**src/rtl/gpio_pattern_gen.sv**
```systemverilog
// rtl/gpio_pattern_gen.sv - multi-channel GPIO pattern generator (off/square/PWM/one-shot)
// Each channel keeps its own mode, period, high time, counter and output/done flops.
module gpio_pattern_gen #(
  parameter int CHANNELS = 4,
  parameter int CNT_W    = 27,
  parameter int CH_W     = (CHANNELS > 1) ? $clog2(CHANNELS) : 1
) (
  input  logic                i_clk,
  input  logic                i_rst,
  input  logic                i_cfg_valid,
  input  logic [CH_W-1:0]     i_cfg_ch,
  input  logic [1:0]          i_cfg_mode,
  input  logic [CNT_W-1:0]    i_cfg_period,
  input  logic [CNT_W-1:0]    i_cfg_high,
  input  logic                i_hold,
  input  logic                i_sync,
  output logic [CHANNELS-1:0] o_gpio,
  output logic [CHANNELS-1:0] o_done
);

  typedef enum logic [1:0] {
    MODE_OFF     = 2'd0,
    MODE_SQUARE  = 2'd1,
    MODE_PWM     = 2'd2,
    MODE_ONESHOT = 2'd3
  } mode_t;

  // Output level of a freshly (re)started pattern at cnt == 0.
  function automatic logic start_level(input mode_t mode, input logic [CNT_W-1:0] high);
    case (mode)
      MODE_PWM, MODE_ONESHOT: start_level = (high != '0);
      default:                start_level = 1'b0;
    endcase
  endfunction

  for (genvar c = 0; c < CHANNELS; c++) begin : g_ch
    mode_t            mode_q, mode_d;
    logic [CNT_W-1:0] period_q, period_d;
    logic [CNT_W-1:0] high_q, high_d;
    logic [CNT_W-1:0] cnt_q, cnt_d;
    logic [CNT_W-1:0] cnt_inc;
    logic [CNT_W-1:0] cnt_wrap;
    logic             level_q, level_d;
    logic             done_q, done_d;
    logic             sel;
    mode_t            cfg_mode;

    // Indices with no matching channel select nothing, so such writes drop out.
    assign sel      = i_cfg_valid && (int'(i_cfg_ch) == c);
    assign cfg_mode = mode_t'(i_cfg_mode);
    assign cnt_inc  = cnt_q + 1'b1;
    assign cnt_wrap = (cnt_q == period_q) ? '0 : cnt_inc;

    always_comb begin
      mode_d   = mode_q;
      period_d = period_q;
      high_d   = high_q;
      cnt_d    = cnt_q;
      level_d  = level_q;
      done_d   = done_q;

      if (sel) begin
        // A write beats sync, hold and any pending one-shot completion.
        mode_d   = cfg_mode;
        period_d = i_cfg_period;
        high_d   = i_cfg_high;
        cnt_d    = '0;
        level_d  = start_level(cfg_mode, i_cfg_high);
        done_d   = 1'b0;
        if (cfg_mode == MODE_ONESHOT && i_cfg_high == '0) begin
          mode_d = MODE_OFF;
          done_d = 1'b1;
        end
      end else if (i_sync && mode_q != MODE_OFF) begin
        cnt_d   = '0;
        level_d = start_level(mode_q, high_q);
        done_d  = 1'b0;
      end else if (!i_hold) begin
        case (mode_q)
          MODE_SQUARE: begin
            cnt_d  = cnt_wrap;
            done_d = 1'b0;
            if (cnt_q == period_q) level_d = !level_q;
          end
          MODE_PWM: begin
            cnt_d   = cnt_wrap;
            level_d = (cnt_wrap < high_q);
            done_d  = 1'b0;
          end
          MODE_ONESHOT: begin
            if (cnt_inc == high_q) begin
              mode_d  = MODE_OFF;
              cnt_d   = '0;
              level_d = 1'b0;
              done_d  = 1'b1;
            end else begin
              cnt_d  = cnt_inc;
              done_d = 1'b0;
            end
          end
          default: begin
            cnt_d   = '0;
            level_d = 1'b0;
            done_d  = 1'b0;
          end
        endcase
      end
    end

    always_ff @(posedge i_clk) begin
      if (i_rst) begin
        mode_q   <= MODE_OFF;
        period_q <= '0;
        high_q   <= '0;
        cnt_q    <= '0;
        level_q  <= 1'b0;
        done_q   <= 1'b0;
      end else begin
        mode_q   <= mode_d;
        period_q <= period_d;
        high_q   <= high_d;
        cnt_q    <= cnt_d;
        level_q  <= level_d;
        done_q   <= done_d;
      end
    end

    assign o_gpio[c] = level_q;
    assign o_done[c] = done_q;
  end

endmodule

```
**config.mk**
```make
export PLATFORM = ihp-sg13g2
export DESIGN_NAME = gpio_pattern_gen
export DESIGN_NICKNAME = d
export VERILOG_FILES = /design/src/rtl/gpio_pattern_gen.sv
export SDC_FILE = /design/constraint.sdc
export NUM_CORES = 1
export LEC_CHECK = 0
export BUFFER_PORTS_ARGS = -buffer_cell sg13g2_buf_2
export CAP_MARGIN = 40
export CORE_ASPECT_RATIO = 1.4
export CORE_UTILIZATION = 45
export CTS_BUF_LIST = sg13g2_buf_16
export CTS_CLUSTER_DIAMETER = 150
export DETAILED_ROUTE_END_ITERATION = 7
export GPL_ROUTABILITY_DRIVEN = 0
export GPL_TIMING_DRIVEN = 1
export HOLD_SLACK_MARGIN = 0.02
export MAX_ROUTING_LAYER = Metal4
export PLACE_DENSITY = 0.65
export SLEW_MARGIN = 20
export SYNTH_ARGS = -nofsm -noshare
export SYNTH_HDL_FRONTEND = slang
export SYNTH_SLANG_ARGS = --single-unit
```
**constraint.sdc**
```tcl
create_clock -name i_clk -period 6.7 [get_ports i_clk]
set_clock_uncertainty 0.15 [all_clocks]
set_input_delay 0.335 -clock i_clk [delete_from_list [all_inputs] [get_ports i_clk]]
set_output_delay 0.335 -clock i_clk [all_outputs]
set_load 0.1 [all_outputs]
```
# Word level (Yosys, flattened, before mapping)
# Cells that the tools add are included.
# Widths: inputs -> output; s select.
dict set report word_totals {
  ramBits 0
  wordCells 213
  inputBits 63
  register_bits 340
  n_memories 0
  rom_bits 0
  latch_bits 0
}
dict set report classes {
  n_bitwise 0
  n_shift 0
  n_eq_ne 45
  add_sub_neg 4
  mul 0
  reduce_logical 53
  div_mod_pow 0
  n_lt_le_gt_ge 4
  n_mux 83
}
# op n
set ops {}
lappend ops {{$eq 27x27->1} 8}
lappend ops {{$mux 27} 8}
lappend ops {{$pmux 27 s2} 4}
lappend ops {{$reduce_bool 27->1} 5}
lappend ops {{$add 27x1->27 const B} 4}
lappend ops {{$lt 27x27->1} 4}
lappend ops {{$mux 1} 46}
lappend ops {{$mux 2} 21}
lappend ops {{$ne 4x4->1 const B} 8}
lappend ops {{$logic_not 27->1} 1}
lappend ops {{$eq 2x2->1 const B} 12}
lappend ops {{$reduce_bool 2->1} 12}
lappend ops {{$reduce_or 2->1} 9}
lappend ops {{$reduce_and 4->1} 4}
lappend ops {{$ne 3x1->1 const B} 4}
lappend ops {{$pmux 1 s3} 4}
lappend ops {{$reduce_and 3->1} 4}
lappend ops {{$reduce_or 3->1} 4}
lappend ops {{$eq 2x1->1 const B} 5}
lappend ops {{$logic_and 1x1->1} 9}
lappend ops {{$ne 2x1->1 const B} 4}
lappend ops {{$ne 2x2->1 const B} 4}
lappend ops {{$logic_not 1->1} 4}
lappend ops {{$logic_not 2->1} 1}

# Longest topological paths before layout
# Gate-level depths: netlist (run 1).
dict set report logic_depth {
  word_depth 7
  depth_mapped 19
}

# Worst setup path before layout (run 1)
# Ideal clock, no wire load.
dict set report synth_path {
  kind {reg2reg}
  from {register g_ch[3].cnt_q[3]}
  to {register g_ch[3].cnt_q[10]}
  setup_ns 0.119
  t_arrival_ns 2.322
  period_less_slack_ns 2.591
  stages_incl_launch_ff 20
  slack_ns 4.109
  path_cell_list {dfrbpq_1 buf_8 and4_1 buf_4 and4_1 buf_8 nand4_1 buf_2 buf_8 mux2_1 nand4_1 nor4_1 nand4_1 a22oi_1 buf_8 nand2b_2 buf_8 buf_16 o21ai_1 a21o_1}
}
dict set report synth_via {
  elab_chain_len 4
}
# item line_no
set synth_rtl {}
lappend synth_rtl {{start: declaration} 40} ;# logic [CNT_W-1:0] cnt_q, cnt_d;
lappend synth_rtl {{start signal: assignment} 122} ;# cnt_q <= cnt_d;
lappend synth_rtl {{$add 27x1->27} 51} ;# assign cnt_inc = cnt_q + 1'b1;
lappend synth_rtl {{$eq 27x27->1} 91} ;# if (cnt_inc == high_q) begin
lappend synth_rtl {{$mux 27} 91}
lappend synth_rtl {{$pmux 27 s2 *} 79} ;# case (mode_q)
# Mark *: on every way between the ends. The rest lies on a longest branch, timed or not.
# A chain may end at the register's enable or synchronous reset.

# Final worst setup path (run 1)
dict set report layout_path {
  from {register g_ch[0].cnt_q[0]}
  to {register g_ch[0].cnt_q[25]}
}
dict set report layout_via {
  elab_chain_len 4
}
# item line_no
set layout_rtl {}
lappend layout_rtl {{start: declaration} 40}
lappend layout_rtl {{start signal: assignment} 122}
lappend layout_rtl {{$add 27x1->27} 51}
lappend layout_rtl {{$eq 27x27->1} 91}
lappend layout_rtl {{$mux 27} 91}
lappend layout_rtl {{$pmux 27 s2 *} 79}
# Marked as above.

==> metrics.txt, run 1 <==
status=completed; wire length per cell=32.0 µm; Non-Filler Instances=3915; dpl cell area=48800 µm²; Nets=3974; TAP cells=0; vias in the first global route=24.3k; chip width=312 µm; CP required=6710 ps; synth unique cells=38; setup violators final=0; largest net degree at the start of global routing=9; CP top delay family=simple AND/OR/NAND/NOR gates; Worst Path Buf+Inv=4; Finished Cell Area=51400 µm²; ANT nets after route=0; Pwr per Cell Area=100 nW/µm²; CTS Sinks=340; Metal4 Wirelength=11.7 mm; Final period util=54.1%; worst vdd ir=0.00503 V; Die ar.=132000 µm²; setup bufs post-CTS=0; Initial Util=45.3%; Core ar.=107000 µm²; crit-path max cell delay=400 ps; DRC marker count from the first detailed-route iteration=2265; CP Class=flop to flop; Hold Path Sink=g_ch[3].period_q[2]; post-route DRC violation count=0; Worst setup EP type=flop; flops & latches, synth=340; R2R Path Start=g_ch[0].cnt_q[0]; hpwl dp=99.5 mm; slew margin rel.=76.6%; r2r setup slk=3070 ps; critical path's slowest cell=nand4_1; Seq/Total Area, Yosys=34.5%; Crit Reg-Reg Endpoint=g_ch[0].cnt_q[25]; CTS Buffer Depth=3; PostCTS Resize Cnt=0; area grow syn2layout=6.33%; top sig layer=Metal4; Synth Warn #=1; WHS=149 ps; CTS tree=built; most frequent CP cell=buf_1; worst skew pair latency=290 ps; port bufs=70; routed wire length=125 mm; # diodes=0; initial antenna violation count=0; Hold Startpoint=i_cfg_period[2]; top cell type by total area after synthesis=dfrbpq_1; crit path DAT=3640 ps; Post-Syn Area per Cell=13.1 µm²; layout cell share with drive strength beyond 1=3.83%; actual slew at the worst max-slew pin=586 ps; Min-Delay Path Depth=3; Detail Route Metal3 WL=50.2 mm; Hold Buf Count CTS=0; setup TNS=0 ps; drt pass-1 iters=5; type of origin of the critical path=flop; Vert. Die Dim=423 µm; Worst Reg2Reg Path Length in Cells=15; hold crit path type=primary input to flop; leak pwr=3610 nW; Syn Std Cell Area=48300 µm²; DP Cell Count=3857; IO Pins=71; cell at the root of the clock tree=buf_16; Synth Instances=3691; crit-path cells=nand4_1 > buf_1 > nor4_1 > xnor2_1 > a21oi_1 > nand4_1 > nor4_1 > a221oi_1 > nor2_1 > nor2_1 > buf_1 > buf_1 > buf_1 > nand3b_1 > a21oi_1; largest cells by area after synthesis=dfrbpq_1 34%, nand2_1 9.3%, a21oi_1 7.6%; final slew viol count=0; Overall Global Routing Usage=16.7%; first-pass GRT wire length=184 mm; H-Tree Depth=3; Vias/cell=6.77; global route total overflow=0; DR vias=26.5k; Worst Path Max Fanout=8; Final min period=3630 ps; TritonCTS Buffers=52; fillers=6584; max-cap violations=0; final hold violations=0; max-fanout violation count=0; clock-pin slew on the worst setup and hold paths=30 ps; Metal2 wire length=63.5 mm; num rows=102; FMAX=276 MHz; Yosys top cell area share=34.5%; RSZ-0062 raised after global routing=false
## cells in the mapped netlist (all sizes together)
library cell  instances
tiehi                 1
and3                 26
nand2               619
dfrbpq              340
a21oi               405
nor4                111
or4                  18
inv                 125
nor2b                56
nor2                217
nand4                91
mux2                 40
xor2                 88
buf                 520
nand3               112
or3                  23
nor3                108
a21o                 60
xnor2               144
nand2b               86
a22oi                72
or2                  52
a221oi               43
o21ai               217
and2                 57
and4                 31
nand3b               29
## cell usage in the layout, fill, tap and decap left out, types with 57 or more instances in the layout
cell type	count
a21o_1	60
a21oi_1	404
a22oi_1	72
and2_1	57
buf_1	277
buf_16	57
buf_2	70
dfrbpq_1	340
inv_1	123
nand2_1	617
nand2b_1	85
nand3_1	112
nand4_1	91
nor2_1	216
nor3_1	103
nor4_1	101
o21ai_1	217
tiehi	340
xnor2_1	144
xor2_1	88
## layout make-up
cell class | count | area, µm² | area share (%)
Sequential cell | 340 | 16700 | 32.4
Inverter | 125 | 684 | 1.33
Clock buffer | 57 | 2590 | 5.03
Clock inverter | 1 | 10.9 | 0.0212
Multi-Input combinational cell | 2705 | 26300 | 51.2
Timing Repair Buffer | 347 | 2650 | 5.15
Tie cell | 340 | 2470 | 4.80
## worst reg2reg max path: cells and delay by family, from the launching register on
kind                   cells  stage delay, ps
AO/OA/AOI/OAI              3             490
XOR/XNOR                   1             230
buffers and inverters      4             850
flip-flops                 1             240
AND/OR/NAND/NOR            7            1520
## cell families after synthesis
logic type	after synthesis	synth area share [%]
and+or+nand+nor	1636	29.8
buffers and inverters	645	11.0
xor gates and xnor gates	232	6.97
muxes	40	1.50
DFF	340	34.5
AOI/OAI and AO/OA	797	16.2
other	1	0.0150
## report_power, final
group,internal (mW),switching (mW)
logic,0.133,0.276
registers,2.81,0.0393
clock network,1.24,0.655
total,4.18,0.970
## worst max path at each step
stage,from,end,slack [ps],depth (start not counted)
floorplan,g_ch[3].cnt_q[3],g_ch[3].cnt_q[10],4110,19
global placement,g_ch[0].cnt_q[1],g_ch[0].cnt_q[25],3300,14
detailed placement,g_ch[0].cnt_q[0],g_ch[0].cnt_q[25],3150,14
CTS,g_ch[0].cnt_q[0],g_ch[0].cnt_q[25],3130,14
global route,g_ch[0].cnt_q[0],g_ch[0].cnt_q[25],2800,14
finish,g_ch[0].cnt_q[0],g_ch[0].cnt_q[25],3070,15
## layer usage
metal | vias to the layer above | track usage (%)
Metal5 | - | -
Metal2 | 12300 | 32.3
Metal4 | 0 | 0.931
Metal3 | 1393 | 16.9
Metal1 | 12800 | -
## metrics by stage
| step | utilization, % | power [mW] | setup slack (ps) |
|---|---|---|---|
| global route | 48.2 | 5.27 | 2800 |
| floorplan | - | 3.14 | 4110 |
| detailed placement | 45.7 | 3.27 | 3150 |
| finish | 48.2 | 5.15 | 3070 |
| global placement | 45.7 | 3.27 | 3300 |
| CTS | 48.2 | 5.14 | 3130 |
## state kept, by name, indices dropped and copies added, names as in the netlist
| register | flops |
|---|---|
| g_ch.period_q | 108 |
| g_ch.mode_q | 8 |
| g_ch.cnt_q | 108 |
| g_ch.high_q | 108 |
| g_ch.level_q | 4 |
| g_ch.done_q | 4 |
Note: power is estimated with default switching activity, not from simulation.
==> run 2: changes to the inputs <==
--- a/config.mk
+++ b/config.mk
@@ -5,6 +5,7 @@
 export SDC_FILE = /design/constraint.sdc
 export NUM_CORES = 1
 export LEC_CHECK = 0
+export ABC_AREA = 1
 export BUFFER_PORTS_ARGS = -buffer_cell sg13g2_buf_2
 export CAP_MARGIN = 40
 export CORE_ASPECT_RATIO = 1.4
@@ -16,7 +17,7 @@
 export GPL_TIMING_DRIVEN = 1
 export HOLD_SLACK_MARGIN = 0.02
 export MAX_ROUTING_LAYER = Metal4
-export PLACE_DENSITY = 0.65
+export PLACE_DENSITY = 0.66
 export SLEW_MARGIN = 20
 export SYNTH_ARGS = -nofsm -noshare
 export SYNTH_HDL_FRONTEND = slang
==> constraint.sdc (replaced) <==
create_clock -name i_clk -period 3.5 [get_ports i_clk]
set_clock_uncertainty 0.15 [all_clocks]
set_input_delay 0.175 -clock i_clk [delete_from_list [all_inputs] [get_ports i_clk]]
set_output_delay 0.175 -clock i_clk [all_outputs]
set_load 0.1 [all_outputs]
==> run 2 against run 1 <==
Against the previous run:
- combinational power grew 90%
- core utilization grew 4.2 points
- power grew 92%
- synthesized cell count shrank 22%
- largest power group unchanged
- highest routed layer unchanged
==> metrics.txt, run 2 <==
Finished Cell Area=44600 µm²; IO Pins=71; Final Total Pwr=9.89 mW; Hold Startpoint=i_cfg_high[23]; FMAX=298 MHz; Nets=3413; port bufs=70; Metal4 Wirelength=7.77 mm; Crit Reg-Reg Endpoint=g_ch[1].cnt_q[2]; Core ar.=85000 µm²; worst skew pair latency=280 ps; Detail Route Metal3 WL=39.1 mm; critical path's slowest cell=nor4_1; largest net degree at the start of global routing=9; Post-Syn Area per Cell=13.5 µm²; final worst setup slack=144 ps; top cell type by total area after synthesis=dfrbpq_1; vias in the first global route=19.5k; Yosys top cell area share=43.1%; post-place setup slack=25.4 ps; drt pass-1 iters=5; hold crit path type=primary input to flop; routed wire length=96.7 mm; DRC marker count from the first detailed-route iteration=1592; CP required=3510 ps; num rows=91; flops & latches, synth=340; crit-path max cell delay=260 ps; actual slew at the worst max-slew pin=587 ps; TritonCTS Buffers=52; Worst Path Max Fanout=8; layout cell share with drive strength beyond 1=6.26%; max-fanout violation count=0; Final min period=3360 ps; Seq/Total Area, Yosys=43.1%; largest cells by area after synthesis=dfrbpq_1 43%, a21oi_1 8.7%, nand2_1 8.6%; top sig layer=Metal4; global route total overflow=0; clock-pin slew on the worst setup and hold paths=30 ps; wire length per cell=28.8 µm; CP Launch Point=g_ch[1].cnt_q[2]; hpwl dp=75.9 mm; worst vdd ir=0.00732 V; crit path DAT=3360 ps; Die ar.=108000 µm²; Overall Global Routing Usage=15.8%; Syn Std Cell Area=38600 µm²; post-route DRC violation count=0; area grow syn2layout=15.4%; CTS Sinks=340; commonest cells after routing, fill and taps aside=445 x nand2_1, 372 x a21oi_1, 340 x tiehi; list of most frequent post-synthesis cells=459 x nand2_1, 372 x a21oi_1, 340 x dfrbpq_1; final hold violations=0; r2r setup slk=140 ps; initial antenna violation count=0; CP Class=flop to flop; Synth Warn #=1; H-Tree Depth=3; leading cell type in the layout, fill and taps excluded=nand2_1; CTS Buffer Depth=3; Top Registers=g_ch.cnt_q x108, g_ch.high_q x108, g_ch.period_q x108; Vias/cell=6.14; most frequent CP cell=nand3_1; type of origin of the critical path=flop; Synth Instances=2862; chip width=283 µm; final slew viol count=0; leak pwr=2710 nW; Vert. Die Dim=382 µm; synth unique cells=37; count leader, synth=nand2_1; TAP cells=0; Pwr per Cell Area=222 nW/µm²; CTS tree=built; Worst setup EP type=flop; setup TNS=0 ps; Initial Util=45.4%; max-cap violations=0; Final period util=95.9%; slew margin rel.=76.6%; setup violators final=0; status=completed; DR vias=20.6k; ANT nets after route=0; # diodes=0; Main synth FF type=dfrbpq_1; R2R Path Start=g_ch[1].cnt_q[2]; Metal2 wire length=49.9 mm; first-pass GRT wire length=142 mm; Min-Delay Path Depth=3; Worst Reg2Reg Path Length in Cells=25; dpl cell area=41000 µm²; cell at the root of the clock tree=buf_16; Hold Path Sink=g_ch[2].high_q[23]
==> run 2: power breakdown <==
group / internal, mW / total, mW / switching (mW)
registers: 5.43 / 5.50 / 0.0767
clock network: 2.37 / 3.61 / 1.24
logic: 0.251 / 0.778 / 0.527
total: 8.05 / 9.89 / 1.84
==> run 2: cells by family after synthesis <==
kind of cell / after synthesis / synth area share [%]
simple gates: 1098 / 23.7
compound gates: 686 / 16.4
buf+inv: 558 / 10.0
flops: 340 / 43.1
xor+xnor: 179 / 6.72
other cells: 1 / 0.0188
==> run 2: through the flow <==
| step | hold WS [ps] | utilization [%] | instances |
|---|---|---|---|
| final | 60.1 | 52.4 | 3354 |
| after global routing | 22.0 | 52.4 | 3354 |
| after detailed placement | 157 | 48.2 | 3219 |
| after CTS | 20.4 | 51.7 | 3301 |
| after floorplan | 130 | - | 3201 |
| after global placement | 159 | 48.2 | 3219 |
==> run 2: timing repair <==
| item | in CTS | in global routing |
|---|---|---|
| hold buffers | 23 | 1 |
| setup buffers | 1 | 52 |
| resized for setup | 0 | 32 |
| endpoints found under the setup margin | 1 | 121 |
| pin swaps | 1 | 28 |
| endpoints found under the hold margin | 48 | 1 |
==> run 2: area by class of cell <==
type                    instances  area, µm²
repair buffers                351       3040
tie cells                     340       2470
clock inverters                 1       10.9
multi-input cells            1963      18200
flip-flops and latches        340      16700
clock buffers                  57       2590
fillers                      5018      40500
inverters                     302       1650
==> run 2: worst max-delay path by stage <==
stage / end / slack (ps) / depth (start not counted)
2_1_floorplan: g_ch[0].cnt_q[20] / 410 / 24
3_3_place_gp: g_ch[0].cnt_q[21] / 90 / 23
3_5_place_dp: g_ch[0].cnt_q[21] / 30 / 23
4_1_cts: g_ch[0].cnt_q[21] / 30 / 23
5_1_grt: g_ch[1].cnt_q[16] / -50 / 25
6_report: g_ch[1].cnt_q[2] / 140 / 25
==> run 2: routing by layer <==
metal   up-vias  track usage, %
Metal5        -               -
Metal4        0            1.38
Metal3      884            16.3
Metal2     9445            29.6
Metal1    10300               -
==> run 2: critical path: cells and delay by family, from the launching register on <==
family | cells | cell delay (ps)
xor gates and xnor gates | 1 | 110
AOI/OAI and AO/OA | 2 | 150
DFF | 1 | 230
and+or+nand+nor | 18 | 2180
buffers and inverters | 4 | 380
